**src/rtl/usb_ep_pkg.sv**
```systemverilog
// Shared types and constants for the USB endpoint engine.
package usb_ep_pkg;

  typedef enum logic [2:0] {
    IDLE,
    IN_REQ,
    IN_FETCH,
    IN_SEND,
    OUT_DATA,
    OUT_DONE
  } ep_state_t;

  localparam logic [3:0] PID_OUT = 4'b0001;
  localparam logic [3:0] PID_IN  = 4'b1001;
  localparam logic [3:0] PID_ACK = 4'b0010;
  localparam logic [3:0] PID_NAK = 4'b1010;

  localparam int MAX_PKT_DEF = 64;

  function automatic logic [11:0] clip_len(input logic [11:0] len, input logic [11:0] max_len);
    return (len > max_len) ? max_len : len;
  endfunction

endpackage

```
**src/rtl/ep_byte_fifo.sv**
```systemverilog
// Small byte FIFO with registered occupancy; full/empty never depend on same-cycle inputs.
// DEPTH must be a power of two so the pointers wrap naturally.
module ep_byte_fifo #(
  parameter int DEPTH = 8
) (
  input  logic       clk,
  input  logic       rst,
  input  logic       wr_en,
  input  logic [7:0] wr_dat,
  input  logic       rd_en,
  output logic [7:0] rd_dat,
  output logic       full,
  output logic       empty
);
  localparam int AW = $clog2(DEPTH);

  logic [7:0]    mem_q [DEPTH];
  logic [AW-1:0] wr_ptr_q, wr_ptr_d;
  logic [AW-1:0] rd_ptr_q, rd_ptr_d;
  logic [AW:0]   cnt_q, cnt_d;
  logic          do_wr, do_rd;

  assign full   = (cnt_q == (AW+1)'(DEPTH));
  assign empty  = (cnt_q == '0);
  assign do_wr  = wr_en && !full;
  assign do_rd  = rd_en && !empty;
  assign rd_dat = mem_q[rd_ptr_q];

  always_comb begin
    wr_ptr_d = wr_ptr_q;
    rd_ptr_d = rd_ptr_q;
    cnt_d    = cnt_q;
    if (do_wr) wr_ptr_d = wr_ptr_q + 1'b1;
    if (do_rd) rd_ptr_d = rd_ptr_q + 1'b1;
    if (do_wr && !do_rd) cnt_d = cnt_q + 1'b1;
    else if (!do_wr && do_rd) cnt_d = cnt_q - 1'b1;
  end

  always_ff @(posedge clk or posedge rst) begin
    if (rst) begin
      wr_ptr_q <= '0;
      rd_ptr_q <= '0;
      cnt_q    <= '0;
    end else begin
      wr_ptr_q <= wr_ptr_d;
      rd_ptr_q <= rd_ptr_d;
      cnt_q    <= cnt_d;
    end
  end

  always_ff @(posedge clk) begin
    if (do_wr) mem_q[wr_ptr_q] <= wr_dat;
  end

endmodule

```
**src/rtl/usb_ep_engine.sv**
```systemverilog
// Endpoint transaction engine: token -> IN byte pump or OUT byte forwarder with ACK/NAK.
// Define USB_EP_OUT_FIFO_EN to place an 8-deep elastic buffer on the OUT path.
module usb_ep_engine
  import usb_ep_pkg::*;
#(
  parameter int          MAX_PKT = MAX_PKT_DEF,
  parameter logic [15:0] EP_MASK = 16'h0001
) (
  input  logic        clk,
  input  logic        rst,
  input  logic        tok_vld,
  input  logic        tok_in,
  input  logic [3:0]  tok_ep,
  output logic [3:0]  endpt,
  output logic        txact,
  output logic        txpop,
  input  logic        txval,
  input  logic        txcork,
  input  logic [7:0]  txdat,
  input  logic [11:0] txdat_len,
  output logic        pk_tx_vld,
  output logic [7:0]  pk_tx_dat,
  output logic        pk_tx_last,
  input  logic        pk_tx_rdy,
  output logic        pk_tx_zlp,
  output logic        pk_tx_nak,
  input  logic        pk_rx_vld,
  input  logic [7:0]  pk_rx_dat,
  input  logic        pk_rx_last,
  output logic        rxact,
  output logic        rxval,
  output logic [7:0]  rxdat,
  input  logic        rxrdy,
  output logic        pk_rx_ack,
  output logic        pk_rx_nak
);
  localparam logic [11:0] MAX_LEN = 12'(MAX_PKT);

  ep_state_t   state_q, state_d;
  logic [3:0]  endpt_q, endpt_d;
  logic [11:0] remain_q, remain_d;
  logic [11:0] cnt_q, cnt_d;
  logic        err_q, err_d;
  logic [7:0]  tx_dat_q, tx_dat_d;
  logic        tx_nak_q, tx_nak_d;
  logic        tx_zlp_q, tx_zlp_d;
  logic        rx_ack_q, rx_ack_d;
  logic        rx_nak_q, rx_nak_d;
  logic        over_len, rx_drop, out_drained, out_wr;
  logic        unused_txval;

  // Payload length comes from txcork/txdat_len alone; txval carries no flow control.
  assign unused_txval = txval;

  assign over_len = (cnt_q >= MAX_LEN);
  assign out_wr   = (state_q == OUT_DATA) && pk_rx_vld && !over_len;

`ifdef USB_EP_OUT_FIFO_EN
  logic       fifo_full, fifo_empty;
  logic [7:0] fifo_dat;

  ep_byte_fifo #(.DEPTH(8)) u_out_fifo (
    .clk    (clk),
    .rst    (rst),
    .wr_en  (out_wr),
    .wr_dat (pk_rx_dat),
    .rd_en  (rxval),
    .rd_dat (fifo_dat),
    .full   (fifo_full),
    .empty  (fifo_empty)
  );

  assign rxval       = !fifo_empty && rxrdy;
  assign rxdat       = fifo_empty ? 8'h00 : fifo_dat;
  assign rx_drop     = fifo_full;
  assign out_drained = fifo_empty;
`else
  logic       rxval_q, rxval_d;
  logic [7:0] rxdat_q, rxdat_d;

  // A byte the endpoint cannot take on arrival is lost; the packet gets NAKed.
  always_comb begin
    rxval_d = out_wr && rxrdy;
    rxdat_d = rxval_d ? pk_rx_dat : rxdat_q;
  end

  always_ff @(posedge clk or posedge rst) begin
    if (rst) begin
      rxval_q <= 1'b0;
      rxdat_q <= 8'h00;
    end else begin
      rxval_q <= rxval_d;
      rxdat_q <= rxdat_d;
    end
  end

  assign rxval       = rxval_q;
  assign rxdat       = rxdat_q;
  assign rx_drop     = !rxrdy;
  assign out_drained = 1'b1;
`endif

  always_comb begin
    state_d  = state_q;
    endpt_d  = endpt_q;
    remain_d = remain_q;
    cnt_d    = cnt_q;
    err_d    = err_q;
    tx_dat_d = tx_dat_q;
    tx_nak_d = 1'b0;
    tx_zlp_d = 1'b0;
    rx_ack_d = 1'b0;
    rx_nak_d = 1'b0;
    case (state_q)
      IDLE: begin
        if (tok_vld && EP_MASK[tok_ep]) begin
          endpt_d = tok_ep;
          cnt_d   = '0;
          err_d   = 1'b0;
          state_d = tok_in ? IN_REQ : OUT_DATA;
        end
      end
      IN_REQ: begin
        if (txcork) begin
          tx_nak_d = 1'b1;
          state_d  = IDLE;
        end else begin
          remain_d = clip_len(txdat_len, MAX_LEN);
          if (remain_d == '0) begin
            tx_zlp_d = 1'b1;
            state_d  = IDLE;
          end else begin
            state_d = IN_FETCH;
          end
        end
      end
      IN_FETCH: begin
        tx_dat_d = txdat;
        state_d  = IN_SEND;
      end
      IN_SEND: begin
        if (pk_tx_rdy) begin
          remain_d = remain_q - 12'd1;
          state_d  = (remain_q == 12'd1) ? IDLE : IN_FETCH;
        end
      end
      OUT_DATA: begin
        if (pk_rx_vld) begin
          if (cnt_q != 12'hFFF) cnt_d = cnt_q + 12'd1;
          if (over_len || rx_drop) err_d = 1'b1;
        end
        if (pk_rx_last) state_d = OUT_DONE;
      end
      OUT_DONE: begin
        if (out_drained) begin
          rx_ack_d = !err_q;
          rx_nak_d = err_q;
          err_d    = 1'b0;
          state_d  = IDLE;
        end
      end
      default: state_d = IDLE;
    endcase
  end

  always_ff @(posedge clk or posedge rst) begin
    if (rst) begin
      state_q  <= IDLE;
      endpt_q  <= '0;
      remain_q <= '0;
      cnt_q    <= '0;
      err_q    <= 1'b0;
      tx_dat_q <= '0;
      tx_nak_q <= 1'b0;
      tx_zlp_q <= 1'b0;
      rx_ack_q <= 1'b0;
      rx_nak_q <= 1'b0;
    end else begin
      state_q  <= state_d;
      endpt_q  <= endpt_d;
      remain_q <= remain_d;
      cnt_q    <= cnt_d;
      err_q    <= err_d;
      tx_dat_q <= tx_dat_d;
      tx_nak_q <= tx_nak_d;
      tx_zlp_q <= tx_zlp_d;
      rx_ack_q <= rx_ack_d;
      rx_nak_q <= rx_nak_d;
    end
  end

  assign endpt      = endpt_q;
  assign txact      = (state_q == IN_REQ) || (state_q == IN_FETCH) || (state_q == IN_SEND);
  assign pk_tx_vld  = (state_q == IN_SEND);
  assign pk_tx_last = pk_tx_vld && (remain_q == 12'd1);
  assign txpop      = pk_tx_vld && pk_tx_rdy;
  assign pk_tx_dat  = tx_dat_q;
  assign pk_tx_nak  = tx_nak_q;
  assign pk_tx_zlp  = tx_zlp_q;
  assign rxact      = (state_q == OUT_DATA) || (state_q == OUT_DONE);
  assign pk_rx_ack  = rx_ack_q;
  assign pk_rx_nak  = rx_nak_q;

endmodule

```
**config.mk**
```make
export PLATFORM = ihp-sg13g2
export DESIGN_NAME = usb_ep_engine
export DESIGN_NICKNAME = d
export VERILOG_FILES = /design/src/rtl/usb_ep_pkg.sv /design/src/rtl/ep_byte_fifo.sv /design/src/rtl/usb_ep_engine.sv
export SDC_FILE = /design/constraint.sdc
export NUM_CORES = 1
export LEC_CHECK = 0
export ABC_AREA = 1
export BUFFER_PORTS_ARGS = -buffer_cell sg13g2_buf_1
export CORE_ASPECT_RATIO = 1.5
export CORE_MARGIN = 25
export CORE_UTILIZATION = 35
export CTS_BUF_LIST = sg13g2_buf_8
export DETAILED_ROUTE_END_ITERATION = 10
export PLACE_DENSITY_LB_ADDON = 0.08
export SLEW_MARGIN = 40
export SYNTH_ARGS = -nofsm -noshare
export SYNTH_HDL_FRONTEND = slang
export SYNTH_SLANG_ARGS = --single-unit
```
**constraint.sdc**
```tcl
create_clock -name clk -period 1.4 [get_ports clk]
set_input_delay 0.07 -clock clk [delete_from_list [all_inputs] [get_ports clk]]
set_output_delay 0.07 -clock clk [all_outputs]
set_load 0.02 [all_outputs]
```
### Word level (Yosys, flattened, before mapping)

Memories as Yosys holds them, arrays and structs flattened.
Cells that the tools add are included.

* reduce and logical (&&, ||, !) cells: 23
* mux-type cells: 28
* $add $sub $neg: 2
* $lt $le $gt $ge: 3
* equality and inequality tests: 14

Operator list (count)
* 2-to-1 mux 12 bit: 6
* case mux 12 bit (2 select lines): 2
* case mux 3 bit (5 select lines): 1
* adder 12 x 1 -> 12 bit, second input constant: 1
* equality test 12 x 1 -> 1 bit, second input constant: 1
* greater-or-equal comparator 12 x 7 -> 1 bit, second input constant: 1
* greater-than comparator 12 x 7 -> 1 bit, second input constant: 1
* logical NOT 12 bit: 1
* 2-to-1 mux 3 bit: 4
* inequality test 12 bit, second input constant: 1
* subtractor 12 x 1 -> 12 bit, second input constant: 1
* 2-to-1 mux 1 bit: 11
* inequality test 2 bit, second input constant: 4
* AND reduction 4 bit: 2
* equality test 3 x 2 -> 1 bit, second input constant: 2
* equality test 3 bit, second input constant: 2
* logical AND 1 bit: 6
* 2-to-1 mux 2 bit: 3
* inequality test 2 x 1 -> 1 bit, second input constant: 3
* AND reduction 3 bit: 2
* less-than comparator 4 x 5 -> 1 bit, second input constant: 1
* logical OR 1 bit: 4
* nonzero test 2 bit: 2
* equality test 3 x 1 -> 1 bit, second input constant: 1
* 5 further kinds: 7

* bits in registers: 53
* memories kept: 1
* memory bits (read-only): 16
* output and inout bits: 30
* word-level logic and storage cells: 83
* input port bits: 42

Memories
* (name not given): depth 16, bits a word 1, rd ports 1, clocked after Yosys merged registers in 0, write ports 0, line usb_ep_engine.sv:116 `if (tok_vld && EP_MASK[tok_ep]) begin`

### Depth between registers and ports, before layout

Gate-level depths: netlist (run 1).

* word-level depth: 6
* mapped depth: 11
* mapped depth without buffers: 11

### Least setup slack after synthesis (run 1)

No wires, ideal clock.

* path type: flip-flop to flip-flop
* start point: reg state_q[0]
* end point: reg remain_q[11]
* data required time: 1.281 ns
* period minus slack after synthesis: 1.351 ns
* library setup time: 0.119 ns
* buffers on the path: 0
* data arrival time: 1.231 ns
* stages on the path, launching flop included: 12
* slack: 0.049 ns
* path through: dfrbpq_1 > inv_4 > nor2_2 > inv_2 > nor2_2 > inv_4 > nor2_2 > nor2_2 > inv_4 > nand3_1 > o21ai_1 > nor2b_1

* longest elaborated chain between the ends: 3
* elaborated cells between the ends (all ways): 7
* classes of those cells: 4 x eq/ne; 1 x mux; 2 x reduce/logical

RTL lines
* start, declared: line usb_ep_engine.sv:39 `ep_state_t state_q, state_d;`
* start signal, assigned: line usb_ep_engine.sv:179 `state_q <= state_d;`
* equality test 3 x 2 -> 1 bit (*)
* named net pk_tx_vld: line usb_ep_engine.sv:21 `output logic pk_tx_vld,`
* inequality test 2 x 1 -> 1 bit (no line) / nonzero test 2 bit (equally long branches)
* AND reduction 3 bit (no line)
* end signal, assigned: line usb_ep_engine.sv:181 `remain_q <= remain_d;`
* end, declared: line usb_ep_engine.sv:41 `logic [11:0] remain_q, remain_d;`

Mark *: on every way through the listed nets, which the timed path passes. The rest lies on a longest branch.
A chain may end at the register's enable or synchronous reset.

### Final worst setup path (run 1)

* start point: reg cnt_q[1]
* end point: reg cnt_q[10]

* longest elaborated chain between the ends: 4
* elaborated cells between the ends (all ways): 7
* classes of those cells: 1 x add/sub; 2 x eq/ne; 3 x mux; 1 x reduce/logical

RTL lines
* start, declared: line usb_ep_engine.sv:42 `logic [11:0] cnt_q, cnt_d;`
* start signal, assigned: line usb_ep_engine.sv:182 `cnt_q <= cnt_d;`
* adder 12 x 1 -> 12 bit: line usb_ep_engine.sv:149 `if (cnt_q != 12'hFFF) cnt_d = cnt_q + 12'd1;`
* 2-to-1 mux 12 bit: line usb_ep_engine.sv:149
* 2-to-1 mux 12 bit: line usb_ep_engine.sv:148 `if (pk_rx_vld) begin`
* case mux 12 bit (2 select lines): line usb_ep_engine.sv:114 `case (state_q)`

Several ways; a longest one is shown, not always the timed one. The select of a mux whose other input is x is not followed.

==> results by group, run 1 <==
STA
  • Min cycle time layout: between 1 and 1.5 ns
  • Tcrit/Tclk final: 0.9518
  • Slew headroom: 0.8959
  • RSZ-0062 raised after global routing: true
  • Max-fanout violation count: 0
  • Number of setup violations in the final report: 0
  • Clk_skew: between 0.004 and 0.005 ns
  • Final Slew Violations: 0
  • FMAX: between 700 and 800 MHz
  • Final worst setup slack: slightly below 0.07 ns
  • Final Hold Viols: 0
  • Least-Margin Pin Slew: approximately 0.26 ns
  • Post-route setup TNS: 0 ns

Floorplanning
  • Ports: ~70
  • Die Height: between 150 and 200 um
  • Tap cells: 0
  • Die area: 0.02861 sq mm
  • Core Area: ~0.013 sq mm
  • Starting Density: 0.3655
  • # rows: 37
  • Die X: approximately 150 um

Route
  • Routed vias/inst: between 5 and 6
  • DRC: 0
  • DRT Wirelength: about 10,000 um
  • Initial drt markers: roughly 140
  • Via count: between 2k and 2.5k
  • Final ANT Viol Nets: 0
  • DRT Pass-1 Iters: 4
  • Wirelength per Cell: between 20 and 25 um

Logic synthesis
  • Synthesized flop and latch total: 53
  • Synth unique cells: 29
  • Post-Syn Area: ~0.0049 sq mm
  • Ys Warns: 1
  • Ys flop type: dfrbpq_1
  • Syn Nets: 340
  • Mapped Avg Cell Area: between 15 and 20 sq um
  • Synth Instances: 298
  • Register area share after synthesis: 0.5290

CTS
  • Post-CTS Hold Fix Bufs: 0
  • CTS tree: done
  • CTS Buffer Depth: 2
  • Root Buffer: buf_8
  • Reg clk slew, reported paths: ~0.03 ns
  • Clock sink count: 53
  • H-tree levels: 3
  • Clk Latency, worst-skew pair: around 0.18 ns
  • Num CTS Buffers: 9

Critical path
  • Crit path launch type: register
  • Setup CP Type: reg -> reg
  • Reg-to-Reg Start: cnt_q[1]
  • Worst setup path startpoint: cnt_q[1]
  • CP endpoint kind: register
  • CP max FO: 5
  • CP arrival: 1.39 ns
  • Worst Path Required: 1.46 ns

Finish
  • Area growth, synth to finish: 23.40%
  • Antenna diodes: 0
  • Total Nets Final: roughly 460
  • Post-route insts no fill: ~420
  • Filler cell count: 860
  • Fraction of layout cells with a size suffix above 1: 0.1608
  • Multi-input logic area: between 0.002 and 0.0025 sq mm
  • Register area: 0.002604 sq mm

Pwr
  • Leakage power: between 0.4 and 0.5 uW
  • Sequential share of power: 0.534
  • Comb power frac: 0.308
  • P_sw: 1491 uW
  • Clk network pwr share: 0.158
  • Sw frac: 0.2785
  • Maximum vdd ir drop: about 5200 uV
  • Pint: approximately 3900 uW
  • PD cells: around 900 mW/mm^2

Worst hold path
  • HP Start: txdat_len[1]
  • Hold Crit Class: in -> reg

Outcome
  • Run status: completed

Placement
  • Buffers added on ports: 70
  • DP HPWL: roughly 8500 um
  • Cells after DPL: 400
  • Placement Setup Slack: 0.01098 ns
  • Final Wtd Congestion: 0.5304

Global route
  • Total GRT Usage: 0.05015
  • Overflow after GRT: 0
  • Initial antenna violation count: 0
  • Largest net degree at the start of global routing: 9
  • Number of global-route vias before repair: 2,475
  • First-pass GRT wire length: 16,080 um

Job
  • Max-cap violations: 0
critical path, stage by stage (launching register included):
cell and delay [ns]:
dfrbpq_1 0.19, nand3_1 0.12, nor3_2 0.12, nand4_1 0.16, nor3_2 0.13, nand4_1 0.15
buf_1 0.12, nand2_2 0.05, buf_8 0.09, nand2_1 0.05, nand2_1 0.04
through the flow:
| step | area [sq um] | hold slack [ns] | utilization | power, uW |
|---|---|---|---|---|
| finish | 6056 | 0.07786 | 0.4511 | 5354 |
| global placement | 5675 | 0.2547 | 0.4227 | 4451 |
| CTS | 5904 | 0.06592 | 0.4397 | 5319 |
| detailed placement | 5675 | 0.2571 | 0.4227 | 4453 |
| global route | 6056 | 0.06697 | 0.4511 | 5649 |
| floorplan | 4908 | 0.1686 | - | 3899 |
repair_timing:
item,in CTS,in global routing
resized for setup,0,14
setup buffers,0,11
setup endpoints to repair,0,19
layer usage:
| layer | global-route usage | routed length [um] |
|---|---|---|
| Metal5 | 0 | 0 |
| Metal4 | 0 | 79 |
| Metal3 | 0.07249 | 4232 |
| Metal2 | 0.1349 | 6172 |
power groups by stage:
stage	clock network, uW	logic, uW	registers, uW
3_3_place_gp	0	1580	2870
2_1_floorplan	0	901	3000
5_1_grt	932	1820	2890
6_report	847	1650	2860
4_1_cts	875	1590	2850
3_5_place_dp	0	1580	2880
sequential cells by signal, indices dropped and copies added, names as in the netlist:
signal,count
pk_tx_dat,8
pk_rx_ack,1
rxval,1
pk_rx_nak,1
cnt_q,12
rxdat,8
endpt,4
pk_tx_nak,1
err_q,1
state_q,3
pk_tx_zlp,1
remain_q,12
Yosys cell counts, types with 3 or more instances:
master | number | area (sq um)
dfrbpq_1 | 53 | 2596
inv_1 | 36 | 196.0
nand2_1 | 32 | 232.2
nand2_2 | 22 | 239.5
nand3_1 | 18 | 163.3
nor2_1 | 18 | 130.6
mux2_1 | 16 | 290.3
o21ai_1 | 15 | 136.1
nor3_1 | 11 | 99.79
a21oi_1 | 10 | 90.72
nor2b_1 | 10 | 90.72
nand4_1 | 8 | 87.09
nor4_1 | 8 | 87.09
nor2_2 | 7 | 76.20
a22oi_1 | 6 | 65.09
nand2b_1 | 4 | 36.29
a21o_1 | 3 | 38.10
inv_4 | 3 | 32.66
cell type report:
cell class / count / share of cell area
timing repair buffer: 118 / 0.1549
inverter: 41 / 0.04074
sequential: 53 / 0.4299
multi-input combinational: 199 / 0.3367
clock inverter: 3 / 0.002696
clock buffer: 9 / 0.03505
worst paths after layout:
| check | end | cells past startpoint | slack (ns) |
|---|---|---|---|
| max | cnt_q[10] | 10 | 0.07 |
| min | remain_q[1] | 3 | 0.08 |
| max reg2reg | cnt_q[10] | 10 | 0.07 |
| min reg2reg | endpt[0] | 1 | 0.27 |
| max in group asynchronous | remain_q[0] | 4 | 0.83 |
| min in group asynchronous | state_q[2] | 2 | 0.28 |
logic make-up (layout without fill, tap and decap cells):
family | after synthesis | count (layout) | synth area share
and+or+nand+nor | 145 | 145 | 0.2706
DFF | 53 | 53 | 0.5290
buffers and inverters | 46 | 171 | 0.06211
AOI/OAI and AO/OA | 36 | 36 | 0.07315
muxes | 16 | 16 | 0.05915
xor gates and xnor gates | 2 | 2 | 0.005915
placed cells by master (no fill, tap or decap), types with 2 or more instances in the layout:
cell,n
buf_1,106
nor2b_1,9
nand2_2,22
nor2_2,8
buf_2,6
o21ai_1,15
mux2_1,16
inv_1,37
nor3_1,9
a21oi_1,10
nor2_1,17
a21o_1,3
dfrbpq_2,4
inv_2,4
nand2_1,32
nor4_1,7
and3_1,2
nor3_2,4
a221oi_1,2
a22oi_1,6
nand3_1,18
buf_4,3
and2_1,2
inv_4,3
dfrbpq_1,49
xnor2_1,2
nand2b_1,4
nand4_1,8
buf_8,12
Note: power is estimated with default switching activity, not from simulation.
==> run 2, diff against run 1 <==
==> constraint.sdc (replaced) <==
create_clock -name clk -period 1.4 [get_ports clk]
set_input_delay 0.28 -clock clk [delete_from_list [all_inputs] [get_ports clk]]
set_output_delay 0.28 -clock clk [all_outputs]
set_load 0.02 [all_outputs]
==> run 2 against run 1 <==
  * Cell count increased by 0.95%
  * Worst hold slack improved by 0.20 ns
  * Wire length increased by 1.4%
  * Highest routed layer unchanged
  * Total power fell by 0.20%
==> results by group, run 2 (synthesis gave the netlist of run 1 again) <==
Outcome
  • Run status: completed

STA
  • Tcrit/Tclk final: 0.9479
  • Least-Margin Pin Slew: 0.2472 ns
  • Max-fanout violation count: 0
  • Min cycle time layout: around 1.3 ns
  • Final Hold Viols: 0
  • Number of setup violations in the final report: 0
  • Slew headroom: 0.9014
  • Clk_skew: ~0.0034 ns
  • FMAX: about 750 MHz
  • RSZ-0062 raised after global routing: true
  • Post-route setup TNS: 0 ns
  • Final Slew Violations: 0

CTS
  • H-tree levels: 3
  • Num CTS Buffers: 9
  • Reg clk slew, reported paths: approximately 0.030 ns
  • Post-CTS Hold Fix Bufs: 0
  • Root Buffer: buf_8
  • Clk Latency, worst-skew pair: 0.18 ns
  • CTS tree: done
  • CTS Buffer Depth: 2
  • Clock sink count: 53

Pwr
  • Leakage power: between 0.4 and 0.5 uW
  • Clk network pwr share: 0.162
  • Sw frac: 0.2810
  • Total Power: 5343 uW
  • Sequential share of power: 0.535
  • Maximum vdd ir drop: roughly 12,000 uV
  • P_sw: ~1500 uW
  • Comb power frac: 0.304
  • Pint: 3841 uW
  • PD cells: a little under 900 mW/mm^2

Critical path
  • Setup CP Type: reg -> reg
  • Delay-heaviest family, CP: simple AND/OR/NAND/NOR gates
  • Worst path cell trace: nand3_1 -> nor3_2 -> nand4_1 -> nor3_2 -> nand4_1 -> buf_4 -> buf_8 -> nand3_1 -> nand2_2
  • Crit path launch type: register
  • Worst Path Required: around 1.5 ns
  • Critical R2R Capture: cnt_q[1]
  • Worst Path Buf+Inv: 2
  • CP arrival: 1.39 ns
  • R2R cell count: 9
  • R2R setup slack: about 0.073 ns
  • Critical Path Stages: 9
  • Slowest stage cell, crit path: dfrbpq_2
  • Crit path to: cnt_q[1]
  • CP endpoint kind: register
  • Slowest stage delay, CP: 0.19 ns
  • CP max FO: 6
  • Worst setup path startpoint: cnt_q[2]
  • Reg-to-Reg Start: cnt_q[2]

Route
  • Via count: approximately 2.4k
  • Routed vias/inst: approximately 5.6
  • Initial drt markers: approximately 110
  • Wirelength per Cell: between 20 and 25 um
  • Final ANT Viol Nets: 0
  • DRT Wirelength: roughly 11,000 um
  • DRC: 0
  • DRT Pass-1 Iters: 4

Floorplanning
  • Core Area: 0.01343 sq mm
  • # rows: 37
  • Die Height: just under 200 um
  • Die area: roughly 0.029 sq mm
  • Ports: around 70
  • Die X: 146.7 um
  • Starting Density: 0.3655
  • Tap cells: 0

Finish
  • Top Registers: cnt_q x12, remain_q x12
  • Most frequent cells in the layout: buf_1, dfrbpq_1, inv_1
  • Commonest non-fill, non-tap cell in the layout: buf_1
  • Total Nets Final: ~470
  • Multi-input logic area: about 0.002 sq mm
  • Fraction of layout cells with a size suffix above 1: 0.1639
  • Antenna diodes: 0
  • Filler cell count: between 800 and 900
  • Area growth, synth to finish: 23.66%
  • Register area: about 0.0026 sq mm

Global route
  • Initial antenna violation count: 0
  • Largest net degree at the start of global routing: 9
  • Total GRT Usage: 0.05160
  • Number of global-route vias before repair: approximately 2.5k
  • First-pass GRT wire length: around 16,000 um
  • Overflow after GRT: 0

Worst hold path
  • Hold Crit Class: reg -> reg

Placement
  • Buffers added on ports: 70
  • Final Wtd Congestion: 0.5354
  • DP HPWL: between 8000 and 9000 um

Job
  • Max-cap violations: 0
run 2: cell count changes in the layout (fill, tap and decap cells not counted), sizes merged:
| cell | before | now |
|---|---|---|
| buf | 127 | 131 |
run 2: metrics by stage:
stage	worst slack [ns]	hold WS (ns)	instance area, sq um	instances	util
6_report	0.07296	0.2742	6069	427	0.4520
3_3_place_gp	0.02993	0.2649	5708	406	0.4251
5_1_grt	-0.07476	0.2795	6069	427	0.4520
2_1_floorplan	0.04943	0.2517	4910	298	-
3_5_place_dp	0.01338	0.2659	5708	406	0.4251
4_1_cts	0.0007941	0.2736	5939	418	0.4423
run 2: repair_timing:
action / 4_1_cts / 5_1_grt
setup endpoints to repair: 1 / 22
gates resized for setup: 1 / 17
setup buffers: 0 / 9
pin swaps: 0 / 12
run 2: worst min path at each step:
stage	startpoint	endpoint	slack, ns	cells past startpoint
after global routing	pk_rx_dat[7]	rxdat[7]	0.28	2
final	endpt[0]	endpt[0]	0.27	1
after detailed placement	err_q	pk_rx_ack	0.27	1
after global placement	endpt[3]	endpt[3]	0.26	1
after floorplan	err_q	pk_rx_ack	0.25	1
after CTS	txdat_len[1]	remain_q[1]	0.27	3
run 2: layout make-up:
type / count / share of cell area
Clock inverter: 3 / 0.002691
Sequential cell: 53 / 0.4287
Multi-Input combinational cell: 199 / 0.3354
Timing Repair Buffer: 122 / 0.1575
Clock buffer: 9 / 0.03498
Inverter: 41 / 0.04066
run 2: power groups by stage:
stage | Combinational, uW | Sequential [uW] | Clock, uW
finish | 1620 | 2860 | 864
global route | 1820 | 2900 | 951
CTS | 1600 | 2860 | 891
detailed placement | 1580 | 2880 | 0
global placement | 1580 | 2870 | 0
floorplan | 901 | 2990 | 0
run 2: per-layer routing:
metal | vias to the layer above | GRT usage | routed length, um
Metal3 | 23 | 0.07555 | 4339
Metal4 | 0 | 0.0009437 | 203
Metal5 | - | 0 | 0
Metal2 | 1056 | 0.1367 | 6083
Metal1 | 1294 | - | -
